==> config.mk <==
export PLATFORM = asap7
export DESIGN_NAME = video_scaler_port_arbiter_flat
export DESIGN_NICKNAME = d
export VERILOG_FILES = /design/src/rtl/video_pipeline_pkg.sv /design/src/rtl/video_scaler_port_arbiter_if.sv /design/src/rtl/scaler_owner_tag_fifo.sv /design/src/rtl/video_scaler_port_arbiter.sv /design/src/flat_wrapper.sv
export SDC_FILE = /design/constraint.sdc
export NUM_CORES = 1
export LEC_CHECK = 0
export CORE_ASPECT_RATIO = 0.7
export CORE_MARGIN = 0.75
export CORE_UTILIZATION = 35
export CORNER = WC
export DETAILED_ROUTE_END_ITERATION = 8
export DONT_BUFFER_PORTS = 1
export GPL_ROUTABILITY_DRIVEN = 0
export PLACE_DENSITY = 0.48
export SYNTH_ARGS = -nofsm -noshare
export SYNTH_HDL_FRONTEND = slang
export SYNTH_SLANG_ARGS = --single-unit
==> constraint.sdc <==
# times in ps, capacitances in fF
create_clock -name scalerClock -period 600 [get_ports scalerClock]
set_clock_uncertainty 5 [all_clocks]
set_input_delay 0 -clock scalerClock [delete_from_list [all_inputs] [get_ports scalerClock]]
set_output_delay 0 -clock scalerClock [all_outputs]
set_load 2 [all_outputs]
==> src/rtl/video_pipeline_pkg.sv <==
// Shared constants for the video pipeline: port identities and default bus/chunk geometry.
// Latency and backpressure: not applicable (declarations only).
package video_pipeline_pkg;

  localparam logic PORT_A = 1'b0;
  localparam logic PORT_B = 1'b1;

  localparam int REQUEST_BITS_DEFAULT    = 32;
  localparam int BITS_PER_PIXEL_DEFAULT  = 16;
  localparam int CHUNK_BITS_DEFAULT      = 5;
  localparam int MAX_OUTSTANDING_DEFAULT = 4;

endpackage

==> src/rtl/video_scaler_port_arbiter_if.sv <==
// Consumer FIFO ports A/B plus the scaler's downstream request/response side, as seen by the arbiter.
// Latency and backpressure: defined by the arbiter; master = arbiter, slave = consumers and scaler.
interface video_scaler_port_arbiter_if
  import video_pipeline_pkg::*;
#(
  parameter int REQUEST_BITS   = REQUEST_BITS_DEFAULT,
  parameter int BITS_PER_PIXEL = BITS_PER_PIXEL_DEFAULT
);

  logic                      portAReqReadEnable;
  logic                      portAReqEmpty;
  logic [REQUEST_BITS-1:0]   portAReqReadData;
  logic                      portARespWriteEnable;
  logic                      portARespFull;
  logic [BITS_PER_PIXEL-1:0] portARespWriteData;

  logic                      portBReqReadEnable;
  logic                      portBReqEmpty;
  logic [REQUEST_BITS-1:0]   portBReqReadData;
  logic                      portBRespWriteEnable;
  logic                      portBRespFull;
  logic [BITS_PER_PIXEL-1:0] portBRespWriteData;

  logic                      scalerReqReadEnable;
  logic                      scalerReqEmpty;
  logic [REQUEST_BITS-1:0]   scalerReqReadData;
  logic                      scalerRespWriteEnable;
  logic                      scalerRespFull;
  logic [BITS_PER_PIXEL-1:0] scalerRespWriteData;

  modport master (
    output portAReqReadEnable, input portAReqEmpty, input portAReqReadData,
    output portARespWriteEnable, input portARespFull, output portARespWriteData,
    output portBReqReadEnable, input portBReqEmpty, input portBReqReadData,
    output portBRespWriteEnable, input portBRespFull, output portBRespWriteData,
    input scalerReqReadEnable, output scalerReqEmpty, output scalerReqReadData,
    input scalerRespWriteEnable, output scalerRespFull, input scalerRespWriteData
  );

  modport slave (
    input portAReqReadEnable, output portAReqEmpty, output portAReqReadData,
    input portARespWriteEnable, output portARespFull, input portARespWriteData,
    input portBReqReadEnable, output portBReqEmpty, output portBReqReadData,
    input portBRespWriteEnable, output portBRespFull, input portBRespWriteData,
    output scalerReqReadEnable, input scalerReqEmpty, input scalerReqReadData,
    output scalerRespWriteEnable, input scalerRespFull, output scalerRespWriteData
  );

endinterface

==> src/rtl/scaler_owner_tag_fifo.sv <==
// 1-bit owner-tag FIFO recording which port each in-flight scaler request belongs to.
// Latency: push visible at head next cycle; no backpressure (caller never pushes when full).
module scaler_owner_tag_fifo
  import video_pipeline_pkg::*;
#(
  parameter int DEPTH = MAX_OUTSTANDING_DEFAULT
) (
  input  logic clock,
  input  logic reset,
  input  logic push,
  input  logic pushTag,
  input  logic pop,
  output logic full,
  output logic empty,
  output logic head
);

  localparam int PTR_BITS = $clog2(DEPTH);

  logic [DEPTH-1:0]    tagMem;
  logic [PTR_BITS-1:0] wrPtr;
  logic [PTR_BITS-1:0] rdPtr;
  logic [PTR_BITS:0]   count;

  // Pointers wrap naturally because DEPTH is a power of two.
  always_ff @(posedge clock or negedge reset) begin
    if (!reset) begin
      tagMem <= '0;
      wrPtr  <= '0;
      rdPtr  <= '0;
      count  <= '0;
    end else begin
      if (push) begin
        tagMem[wrPtr] <= pushTag;
        wrPtr         <= wrPtr + PTR_BITS'(1);
      end
      if (pop) begin
        rdPtr <= rdPtr + PTR_BITS'(1);
      end
      case ({push, pop})
        2'b10:   count <= count + (PTR_BITS+1)'(1);
        2'b01:   count <= count - (PTR_BITS+1)'(1);
        default: count <= count;
      endcase
    end
  end

  assign full  = (count == (PTR_BITS+1)'(DEPTH));
  assign empty = (count == '0);
  assign head  = tagMem[rdPtr];

endmodule

==> src/rtl/video_scaler_port_arbiter.sv <==
// Round-robin shares one scaler between consumer ports A/B and routes returned pixel chunks to the owner.
// Latency: request->slot 1 cycle, pixel pass-through 0 cycles; response stalls both ports when the owner is full.
module video_scaler_port_arbiter
  import video_pipeline_pkg::*;
#(
  parameter int CHUNK_BITS      = CHUNK_BITS_DEFAULT,
  parameter int REQUEST_BITS    = REQUEST_BITS_DEFAULT,
  parameter int BITS_PER_PIXEL  = BITS_PER_PIXEL_DEFAULT,
  parameter int MAX_OUTSTANDING = MAX_OUTSTANDING_DEFAULT
) (
  input  logic                        scalerClock,
  input  logic                        reset,
  video_scaler_port_arbiter_if.master bus,
  output logic                        protocolError
);

  logic                    slotValid;
  logic [REQUEST_BITS-1:0] slotData;
  logic                    rrLast;
  logic [CHUNK_BITS-1:0]   pixCount;

  logic reqA;
  logic reqB;
  logic grantOk;
  logic grant;
  logic grantOwner;

  logic tagFull;
  logic tagEmpty;
  logic tagHead;
  logic tagPop;
  logic ownerFull;
  logic pixAccept;

  // Grants are held off while reset is low so no consumer FIFO is popped during reset.
  always_comb begin
    reqA    = !bus.portAReqEmpty;
    reqB    = !bus.portBReqEmpty;
    grantOk = reset && (!slotValid || bus.scalerReqReadEnable) && !tagFull;
    if (reqA && reqB) begin
      grantOwner = (rrLast == PORT_A) ? PORT_B : PORT_A;
    end else if (reqB) begin
      grantOwner = PORT_B;
    end else begin
      grantOwner = PORT_A;
    end
    grant = grantOk && (reqA || reqB);
  end

  assign bus.portAReqReadEnable = grant && (grantOwner == PORT_A);
  assign bus.portBReqReadEnable = grant && (grantOwner == PORT_B);
  assign bus.scalerReqEmpty     = !slotValid;
  assign bus.scalerReqReadData  = slotData;

  scaler_owner_tag_fifo #(
    .DEPTH(MAX_OUTSTANDING)
  ) u_tagFifo (
    .clock  (scalerClock),
    .reset  (reset),
    .push   (grant),
    .pushTag(grantOwner),
    .pop    (tagPop),
    .full   (tagFull),
    .empty  (tagEmpty),
    .head   (tagHead)
  );

  // Strict in-order return: a full owner stalls the scaler for both ports.
  assign ownerFull = (tagHead == PORT_B) ? bus.portBRespFull : bus.portARespFull;
  assign bus.scalerRespFull = tagEmpty || ownerFull;
  assign pixAccept = bus.scalerRespWriteEnable && !bus.scalerRespFull;
  assign tagPop    = pixAccept && (pixCount == '1);

  assign bus.portARespWriteEnable = pixAccept && (tagHead == PORT_A);
  assign bus.portBRespWriteEnable = pixAccept && (tagHead == PORT_B);
  assign bus.portARespWriteData   = bus.scalerRespWriteData;
  assign bus.portBRespWriteData   = bus.scalerRespWriteData;

  always_ff @(posedge scalerClock or negedge reset) begin
    if (!reset) begin
      slotValid     <= 1'b0;
      slotData      <= '0;
      rrLast        <= PORT_B;
      pixCount      <= '0;
      protocolError <= 1'b0;
    end else begin
      if (grant) begin
        slotValid <= 1'b1;
        slotData  <= (grantOwner == PORT_B) ? bus.portBReqReadData : bus.portAReqReadData;
        rrLast    <= grantOwner;
      end else if (bus.scalerReqReadEnable) begin
        slotValid <= 1'b0;
      end
      if (pixAccept) begin
        pixCount <= pixCount + CHUNK_BITS'(1);
      end
      if ((bus.scalerReqReadEnable && !slotValid) ||
          (bus.scalerRespWriteEnable && bus.scalerRespFull)) begin
        protocolError <= 1'b1;
      end
    end
  end

endmodule
==> src/flat_wrapper.sv <==
// flat-port wrapper written by rule: the top's interface ports become plain ports
module video_scaler_port_arbiter_flat import video_pipeline_pkg::*;
#(
  parameter int CHUNK_BITS      = CHUNK_BITS_DEFAULT,
  parameter int REQUEST_BITS    = REQUEST_BITS_DEFAULT,
  parameter int BITS_PER_PIXEL  = BITS_PER_PIXEL_DEFAULT,
  parameter int MAX_OUTSTANDING = MAX_OUTSTANDING_DEFAULT
)
  (scalerClock, reset, protocolError, bus_portAReqReadEnable, bus_portAReqEmpty, bus_portAReqReadData, bus_portARespWriteEnable, bus_portARespFull, bus_portARespWriteData, bus_portBReqReadEnable, bus_portBReqEmpty, bus_portBReqReadData, bus_portBRespWriteEnable, bus_portBRespFull, bus_portBRespWriteData, bus_scalerReqReadEnable, bus_scalerReqEmpty, bus_scalerReqReadData, bus_scalerRespWriteEnable, bus_scalerRespFull, bus_scalerRespWriteData);
  video_scaler_port_arbiter_if #(.REQUEST_BITS(REQUEST_BITS), .BITS_PER_PIXEL(BITS_PER_PIXEL)) bus_i ();
  input  logic scalerClock;
  input  logic reset;
  output logic protocolError;
  output wire logic [$bits(bus_i.portAReqReadEnable)-1:0] bus_portAReqReadEnable;
  input wire logic [$bits(bus_i.portAReqEmpty)-1:0] bus_portAReqEmpty;
  input wire logic [$bits(bus_i.portAReqReadData)-1:0] bus_portAReqReadData;
  output wire logic [$bits(bus_i.portARespWriteEnable)-1:0] bus_portARespWriteEnable;
  input wire logic [$bits(bus_i.portARespFull)-1:0] bus_portARespFull;
  output wire logic [$bits(bus_i.portARespWriteData)-1:0] bus_portARespWriteData;
  output wire logic [$bits(bus_i.portBReqReadEnable)-1:0] bus_portBReqReadEnable;
  input wire logic [$bits(bus_i.portBReqEmpty)-1:0] bus_portBReqEmpty;
  input wire logic [$bits(bus_i.portBReqReadData)-1:0] bus_portBReqReadData;
  output wire logic [$bits(bus_i.portBRespWriteEnable)-1:0] bus_portBRespWriteEnable;
  input wire logic [$bits(bus_i.portBRespFull)-1:0] bus_portBRespFull;
  output wire logic [$bits(bus_i.portBRespWriteData)-1:0] bus_portBRespWriteData;
  input wire logic [$bits(bus_i.scalerReqReadEnable)-1:0] bus_scalerReqReadEnable;
  output wire logic [$bits(bus_i.scalerReqEmpty)-1:0] bus_scalerReqEmpty;
  output wire logic [$bits(bus_i.scalerReqReadData)-1:0] bus_scalerReqReadData;
  input wire logic [$bits(bus_i.scalerRespWriteEnable)-1:0] bus_scalerRespWriteEnable;
  output wire logic [$bits(bus_i.scalerRespFull)-1:0] bus_scalerRespFull;
  input wire logic [$bits(bus_i.scalerRespWriteData)-1:0] bus_scalerRespWriteData;
  assign bus_portAReqReadEnable = bus_i.portAReqReadEnable;
  assign bus_i.portAReqEmpty = bus_portAReqEmpty;
  assign bus_i.portAReqReadData = bus_portAReqReadData;
  assign bus_portARespWriteEnable = bus_i.portARespWriteEnable;
  assign bus_i.portARespFull = bus_portARespFull;
  assign bus_portARespWriteData = bus_i.portARespWriteData;
  assign bus_portBReqReadEnable = bus_i.portBReqReadEnable;
  assign bus_i.portBReqEmpty = bus_portBReqEmpty;
  assign bus_i.portBReqReadData = bus_portBReqReadData;
  assign bus_portBRespWriteEnable = bus_i.portBRespWriteEnable;
  assign bus_i.portBRespFull = bus_portBRespFull;
  assign bus_portBRespWriteData = bus_i.portBRespWriteData;
  assign bus_i.scalerReqReadEnable = bus_scalerReqReadEnable;
  assign bus_scalerReqEmpty = bus_i.scalerReqEmpty;
  assign bus_scalerReqReadData = bus_i.scalerReqReadData;
  assign bus_i.scalerRespWriteEnable = bus_scalerRespWriteEnable;
  assign bus_scalerRespFull = bus_i.scalerRespFull;
  assign bus_i.scalerRespWriteData = bus_scalerRespWriteData;
  video_scaler_port_arbiter #(.CHUNK_BITS(CHUNK_BITS), .REQUEST_BITS(REQUEST_BITS), .BITS_PER_PIXEL(BITS_PER_PIXEL), .MAX_OUTSTANDING(MAX_OUTSTANDING)) u_core (.scalerClock(scalerClock), .reset(reset), .bus(bus_i), .protocolError(protocolError));
endmodule
==> results of run 1 <==
cells in the mapped netlist:
master and count:
OA211x2 35, TIEHIx1 1, AND2x4 1, OR3x1 5, INVx1 76, AO21x1 4
XNOR2x1 1, BUFx2 48, OR2x6 1, AND3x1 2, NAND2x1 38, XOR2x2 3
OR2x2 2, OR4x1 4, AOI21x1 33, XNOR2x2 5, DFFASRHQNx1 51, AND4x1 1
OAI21x1 7, AO221x1 2, BUFx6f 1, NOR2x1 4, OAI22x1 1, AND2x2 3
OA21x2 4, XOR2x1 1
layout make-up:
class                      instances  area, um^2  area share (%)
multi-input combinational        157       17.15           29.00
timing repair buffer             195       14.52           24.56
clock buffer                       6      0.5832          0.9864
tie                               51       2.231           3.773
sequential                        51       19.33           32.70
tap                               68       1.983           3.354
inverter                          76       3.324           5.623
report_power, final:
group | internal [mW] | switching, mW
registers | 0.136 | 0.0330
logic | 0.0905 | 0.0899
clock network | 0.0131 | 0.0224
total | 0.240 | 0.145
sequential cells by signal (all words and copies together) (netlist names), 2 cells and up:
name	count
u_core.u_tagFifo.rdPtr	2
u_core.u_tagFifo.tagMem	4
u_core.bus.scalerReqReadData	32
u_core.u_tagFifo.count	3
u_core.pixCount	5
u_core.u_tagFifo.wrPtr	2
logic make-up after synthesis:
logic type,share of synthesized area [%]
buffers and inverters,16.03
AOI/OAI and AO/OA,22.87
and+or+nand+nor,12.78
DFF,44.47
xor gates and xnor gates,3.756
other,0.1006
worst register-to-register path, delay by kind of cell (launching register included):
family / cells / stage delay [ps]
buffers and inverters: 3 / 136
AND/OR/NAND/NOR: 1 / 33
AO/OA/AOI/OAI: 4 / 216
flip-flops: 1 / 121
metrics by stage:
stage | instance area [um^2] | hold slack [ps] | worst slack (ps) | util [%]
final | 59.12 | 12.24 | 62.62 | 48.48
after global routing | 59.12 | 8.322 | 39.18 | 48.48
after CTS | 52.63 | -63.26 | 60.65 | 43.16
after detailed placement | 44.48 | -36.91 | 98.00 | 36.48
after global placement | 44.48 | -37.32 | 105.4 | 36.48
after floorplan | 45.66 | -47.84 | 142.7 | -
per-layer routing:
metal,share of wire (%),GRT usage [%]
M7,0,0
M6,0,0.2352
M5,5.4,1.926
M4,10,2.852
M3,46,12.65
M2,38,14.55
worst max path at each step:
| stage | end | slack (ps) | depth (start not counted) | start |
|---|---|---|---|---|
| finish | u_core.bus.scalerReqReadData[10] | 63 | 8 | u_core.u_tagFifo.count[0] |
| global route | u_core.bus.scalerReqReadData[22] | 39 | 8 | u_core.u_tagFifo.count[0] |
| CTS | u_core.bus.scalerReqReadData[0] | 61 | 8 | u_core.u_tagFifo.count[0] |
| detailed placement | u_core.u_tagFifo.count[1] | 98 | 7 | u_core.u_tagFifo.rdPtr[1] |
| global placement | u_core.u_tagFifo.count[1] | 105 | 7 | u_core.u_tagFifo.rdPtr[1] |
| floorplan | u_core.u_tagFifo.count[1] | 143 | 8 | u_core.u_tagFifo.rdPtr[1] |
==> flow_summary.yaml, run 1 <==
power:
  peakVddDrop_uv: 1279
  power_density_nw_per_um2: 6526
  p_leak_nw: 561.1
  fin_total_pwr_mw: 0.3858
critical_path:
  cp_max_fo: 28
  cpMaxStageDelayCell: "DFFASRHQNx1"
  cp-start-kind: "register"
  cp.arrival_ps: 588
  cpLargestDelayFamily: "compound AO/OA/AOI/OAI gates"
  path_buf_inv: 3
  reg2reg_slack_ps: 63
  r2r_start: "u_core.u_tagFifo.count[0]"
  reg2reg_to: "u_core.bus.scalerReqReadData[10]"
  end_kind: "register"
  reg2regPathDepth: 8
  critPathKind: "register to register"
  worstPathRequired_ps: 651
  path_cells: "NAND2x1 > OA211x2 > OA21x2 > BUFx3 > OA211x2 > BUFx2 > AOI21x1 > BUFx2"
  critPathMaxStageDelay_ps: 121
sta:
  setup_tns_ps: 0
  setup_viol: 0
  worst_pin_slew_ps: 255.5
  drv_slew: 0
  relSlewSlack_pct: 20.15
  max_clock_freq_ghz: 1.861
  min_period_ps: 537.4
  fin_crit_sh_pct: 89.56
  grt_setup_unrepaired: "false"
  finalHoldViolCount: 0
outcome:
  status: "complete, no violations"
drt:
  ant_nets: 0
  vias: 3502
  vias_per_cell: 5.798
  drt_iter0_markers: 73
  first_pass_iters: 2
  wl_m2_um: 354
  totalWireLength_um: 938
  route.m4.wl_um: 97
  dr_wl_m3_um: 434
  drc: 0
  wl_per_cell_um: 1.553
grt:
  grt_pass1_vias: 2956
  grt_max_degree: 52
  overflow: 0
  grt_pass1_wl_um: 1349
  grt_usage_pct: 6.570
logic_synthesis:
  mappedNetlistArea_um2: 43.48
  yosys.area.top_type: "DFFASRHQNx1"
  postSynthAreaPerCell_um2: 0.1302
  yosys-top-cells-area: "DFFASRHQNx1 44%, OA211x2 9.4%, AOI21x1 8.9%"
  syn_inst: 334
  synth.distinct_cells: 26
  ys.warnings.count: 1
  yosysSeqAreaShare_pct: 44.47
  yosys.area.top_type_share_pct: 44.47
  synth-seq-cells: 51
final_layout:
  diodes: 0
  area_growth_syn_to_layout_pct: 35.98
  nets: 625
  final_layout_size_suffix_gt1_share_pct: 47.76
  nFillCells: 604
  final_common_cell: "BUFx2"
  fin_cells: 604
  mostFrequentLayoutCells: "191 x BUFx2, 76 x INVx1, 51 x DFFASRHQNx1, 51 x TIEHIx1, 38 x NAND2x1"
placement:
  dp_hpwl_um: 575.3
  io_buffers: 0
  dp_cells: 408
clock_tree:
  cts_tree: "built"
  cts_max_level: 2
  cts_setup_buffers: 0
  cts_buffers: 5
  root_buffer: "BUFx4"
  insertion_delay_ps: 83
  cts_hold_buf: 101
  clock-sinks: 51
  cts_buffer_depth: 2
  cts.clk_slew.worst_paths_ps: 38
hold_path:
  hp-class: "primary input to register"
  worstHoldStart: "bus_portARespFull"
  hold_depth: 2
  worstHoldEndpoint: "u_core.pixCount[1]"
job:
  cap_violations: 0
floorplan:
  rows: 34
  die_x_um: 14.82
  start_util_pct: 35.65
  fp.dieArea_um2: 160.4
  die_y_um: 10.83
  coreArea_um2: 121.9
  num_io_pins: 159
Note: power is estimated with default switching activity, not from simulation.
==> inputs of run 2 (changes only) <==
Settings changed: CORE_ASPECT_RATIO 0.7 to 1.5, CTS_BUF_LIST from default to BUFx8_ASAP7_75t_R, SYNTH_HIERARCHICAL from default to 1, SYNTH_MINIMUM_KEEP_SIZE from default to 0.
==> flow_summary.yaml, run 2 <==
critical_path:
  cp.arrival_ps: 607
  worstPathRequired_ps: 636
  cp-start-kind: "register"
  path_buf_inv: 2
  cpMaxStageDelayCell: "DFFASRHQNx1"
  cpLargestDelayFamily: "simple AND/OR/NAND/NOR gates"
  cp_max_fo: 5
  crit_top_cell: "XNOR2x2"
  path_cells: "NAND2x1 > OA211x2 > AO21x1 > AND2x2 > AOI211x1 > INVx2 > OR3x1 > NOR2x1 > BUFx2 > XNOR2x2 > XNOR2x2"
  critPathMaxStageDelay_ps: 113
  critPathKind: "register to register"
  end_kind: "register"
drt:
  totalWireLength_um: 906
  drc: 0
  vias: 3062
  drt_iter0_markers: 74
  wl_per_cell_um: 1.763
  first_pass_iters: 3
  vias_per_cell: 5.957
  ant_nets: 0
sta:
  min_period_ps: 570.8
  drv_slew: 0
  grt_setup_unrepaired: "false"
  max_clock_freq_ghz: 1.752
  setup_viol: 0
  worst_pin_slew_ps: 208.4
  finalHoldViolCount: 0
  setup_tns_ps: 0
  setup_slack_ps: 29.22
  relSlewSlack_pct: 34.87
  fin_crit_sh_pct: 95.13
power:
  power_density_nw_per_um2: 8003
  p_leak_nw: 470.1
  peakVddDrop_uv: 1917
  fin_total_pwr_mw: 0.4195
logic_synthesis:
  syn_inst: 243
  mappedNetlistArea_um2: 37.60
  synth_xor_area_share_pct: 5.196
  synth.distinct_cells: 30
  ys_top_cells_by_count: "51 x DFFASRHQNx1, 51 x INVx1, 37 x BUFx2"
  yosys.area.top_type: "DFFASRHQNx1"
  postSynthAreaPerCell_um2: 0.1547
  synth-seq-cells: 51
  ys.warnings.count: 34
  yosys.area_share.simple_pct: 9.228
  synth_compound_area_share_pct: 18.84
  yosys-top-cells-area: "DFFASRHQNx1 51%, AO222x2 15%, BUFx2 7.2%"
  async_reset_ff_share_pct: 100.0
  yosys.area.top_type_share_pct: 51.42
  synth_comb_area_leader: "compound AO/OA/AOI/OAI gates"
  yosysSeqAreaShare_pct: 51.42
  synth_fa_ha_area_share_pct: 0
  yosys_most_used_dff: "DFFASRHQNx1"
clock_tree:
  root_buffer: "BUFx8"
  cts_hold_buf: 102
  cts_max_level: 2
  cts_setup_buffers: 0
  cts_buffer_depth: 2
  cts_buffers: 5
  clock-sinks: 51
  cts_tree: "built"
  cts.clk_slew.worst_paths_ps: 25
  insertion_delay_ps: 70
grt:
  overflow: 0
  grt_pass1_vias: 2850
  grt_pass1_wl_um: 1306
  grt_usage_pct: 7.163
  grt_max_degree: 52
final_layout:
  nFillCells: 529
  final_common_cell: "BUFx2"
  largest_reg_flops: 32
  regArea_um2: 19.33
  mostFrequentLayoutCells: "162 x BUFx2, 52 x INVx1, 51 x DFFASRHQNx1, 51 x TIEHIx1, 32 x AO222x2"
  final_layout_size_suffix_gt1_share_pct: 54.27
  area_growth_syn_to_layout_pct: 39.39
  multi_input_area_um2: 12.51
  fin_util_pct: 50.10
  diodes: 0
  nets: 510
outcome:
  status: "complete, no violations"
floorplan:
  fp.dieArea_um2: 141.4
  die_y_um: 14.20
  start_util_pct: 35.94
  num_io_pins: 159
  rows: 46
  coreArea_um2: 104.6
  die_x_um: 9.963
placement:
  dp_hpwl_um: 531.2
  io_buffers: 0
  preCtsSetupSlack_ps: 31.50
hold_path:
  hp-class: "primary input to register"
job:
  cap_violations: 0
==> run 2: cell types whose count changed after synthesis, sizes merged, moves of 4 or more <==
cell   delta
AO21      +4
BUF       -7
OAI21     -6
XNOR2     +4
OA211    -34
AND3      +7
AOI21    -33
NAND2    -36
AO222    +32
INV      -23
==> run 2: logic make-up (layout without fill, tap and decap cells) <==
logic type / after synthesis / in the layout
xor gates and xnor gates: 12 / 12
buffers and inverters: 95 / 225
DFF: 51 / 51
AOI/OAI and AO/OA: 46 / 46
and+or+nand+nor: 37 / 37
other: 2 / 51
==> run 2: power by group <==
part | internal [mW] | leakage, nW | total [mW] | switching (mW)
logic | 0.118 | 331 | 0.214 | 0.0954
clock network | 0.0231 | 17.9 | 0.0476 | 0.0246
registers | 0.137 | 121 | 0.158 | 0.0213
==> run 2: per-stage QoR <==
step | std cells | hold WS, ps | cell area (um^2)
5_1_grt | 514 | 1.009 | 52.42
3_3_place_gp | 348 | -38.06 | 39.63
6_report | 514 | 1.769 | 52.42
3_5_place_dp | 348 | -35.58 | 39.63
4_1_cts | 457 | -34.04 | 48.26
2_1_floorplan | 292 | -47.84 | 39.75
==> run 2: path summary, 6_finish.rpt <==
path / startpoint / end / slack [ps] / cells after the start
setup / recovery: u_core/u_tagFifo/rdPtr[1] / u_core/u_tagFifo/count[0] / 29 / 11
min in group asynchronous: reset / u_core/bus.scalerReqReadData[24] / 11 / 4
hold reg to reg: u_core/u_tagFifo/tagMem[3] / u_core/u_tagFifo/tagMem[3] / 101 / 2
setup reg to reg: u_core/u_tagFifo/rdPtr[1] / u_core/u_tagFifo/count[0] / 29 / 11
max in group asynchronous: reset / u_core/rrLast / 492 / 4
hold / removal: bus_portAReqEmpty / u_core/u_tagFifo/tagMem[2] / 2 / 3
==> run 2: layout make-up <==
class	instances	area share, %
Multi-Input combinational cell	95	23.87
Inverter	53	4.506
Tap cell	92	5.118
Clock buffer	5	1.669
Timing Repair Buffer	165	23.48
Tie cell	51	4.256
Clock inverter	2	0.2225
Sequential cell	51	36.88
==> run 2: metal layers <==
layer	wire [um]	part of all wire [%]	track usage, %	vias to the layer above
M3	449	50	15.15	242
M6	0	0	0	0
M5	69	7.6	3.229	0
M4	90	9.9	2.771	99
M1	-	-	-	1108
M2	297	33	13.78	1613
M7	0	0	0	-
==> run 2: worst register-to-register path: cells and delay by family, from the launching register on <==
family                 cells  stage delay [ps]
AND/OR/NAND/NOR            4              136
AO/OA/AOI/OAI              3              130
flip-flops                 1              113
XOR/XNOR                   2              101
buffers and inverters      2               59
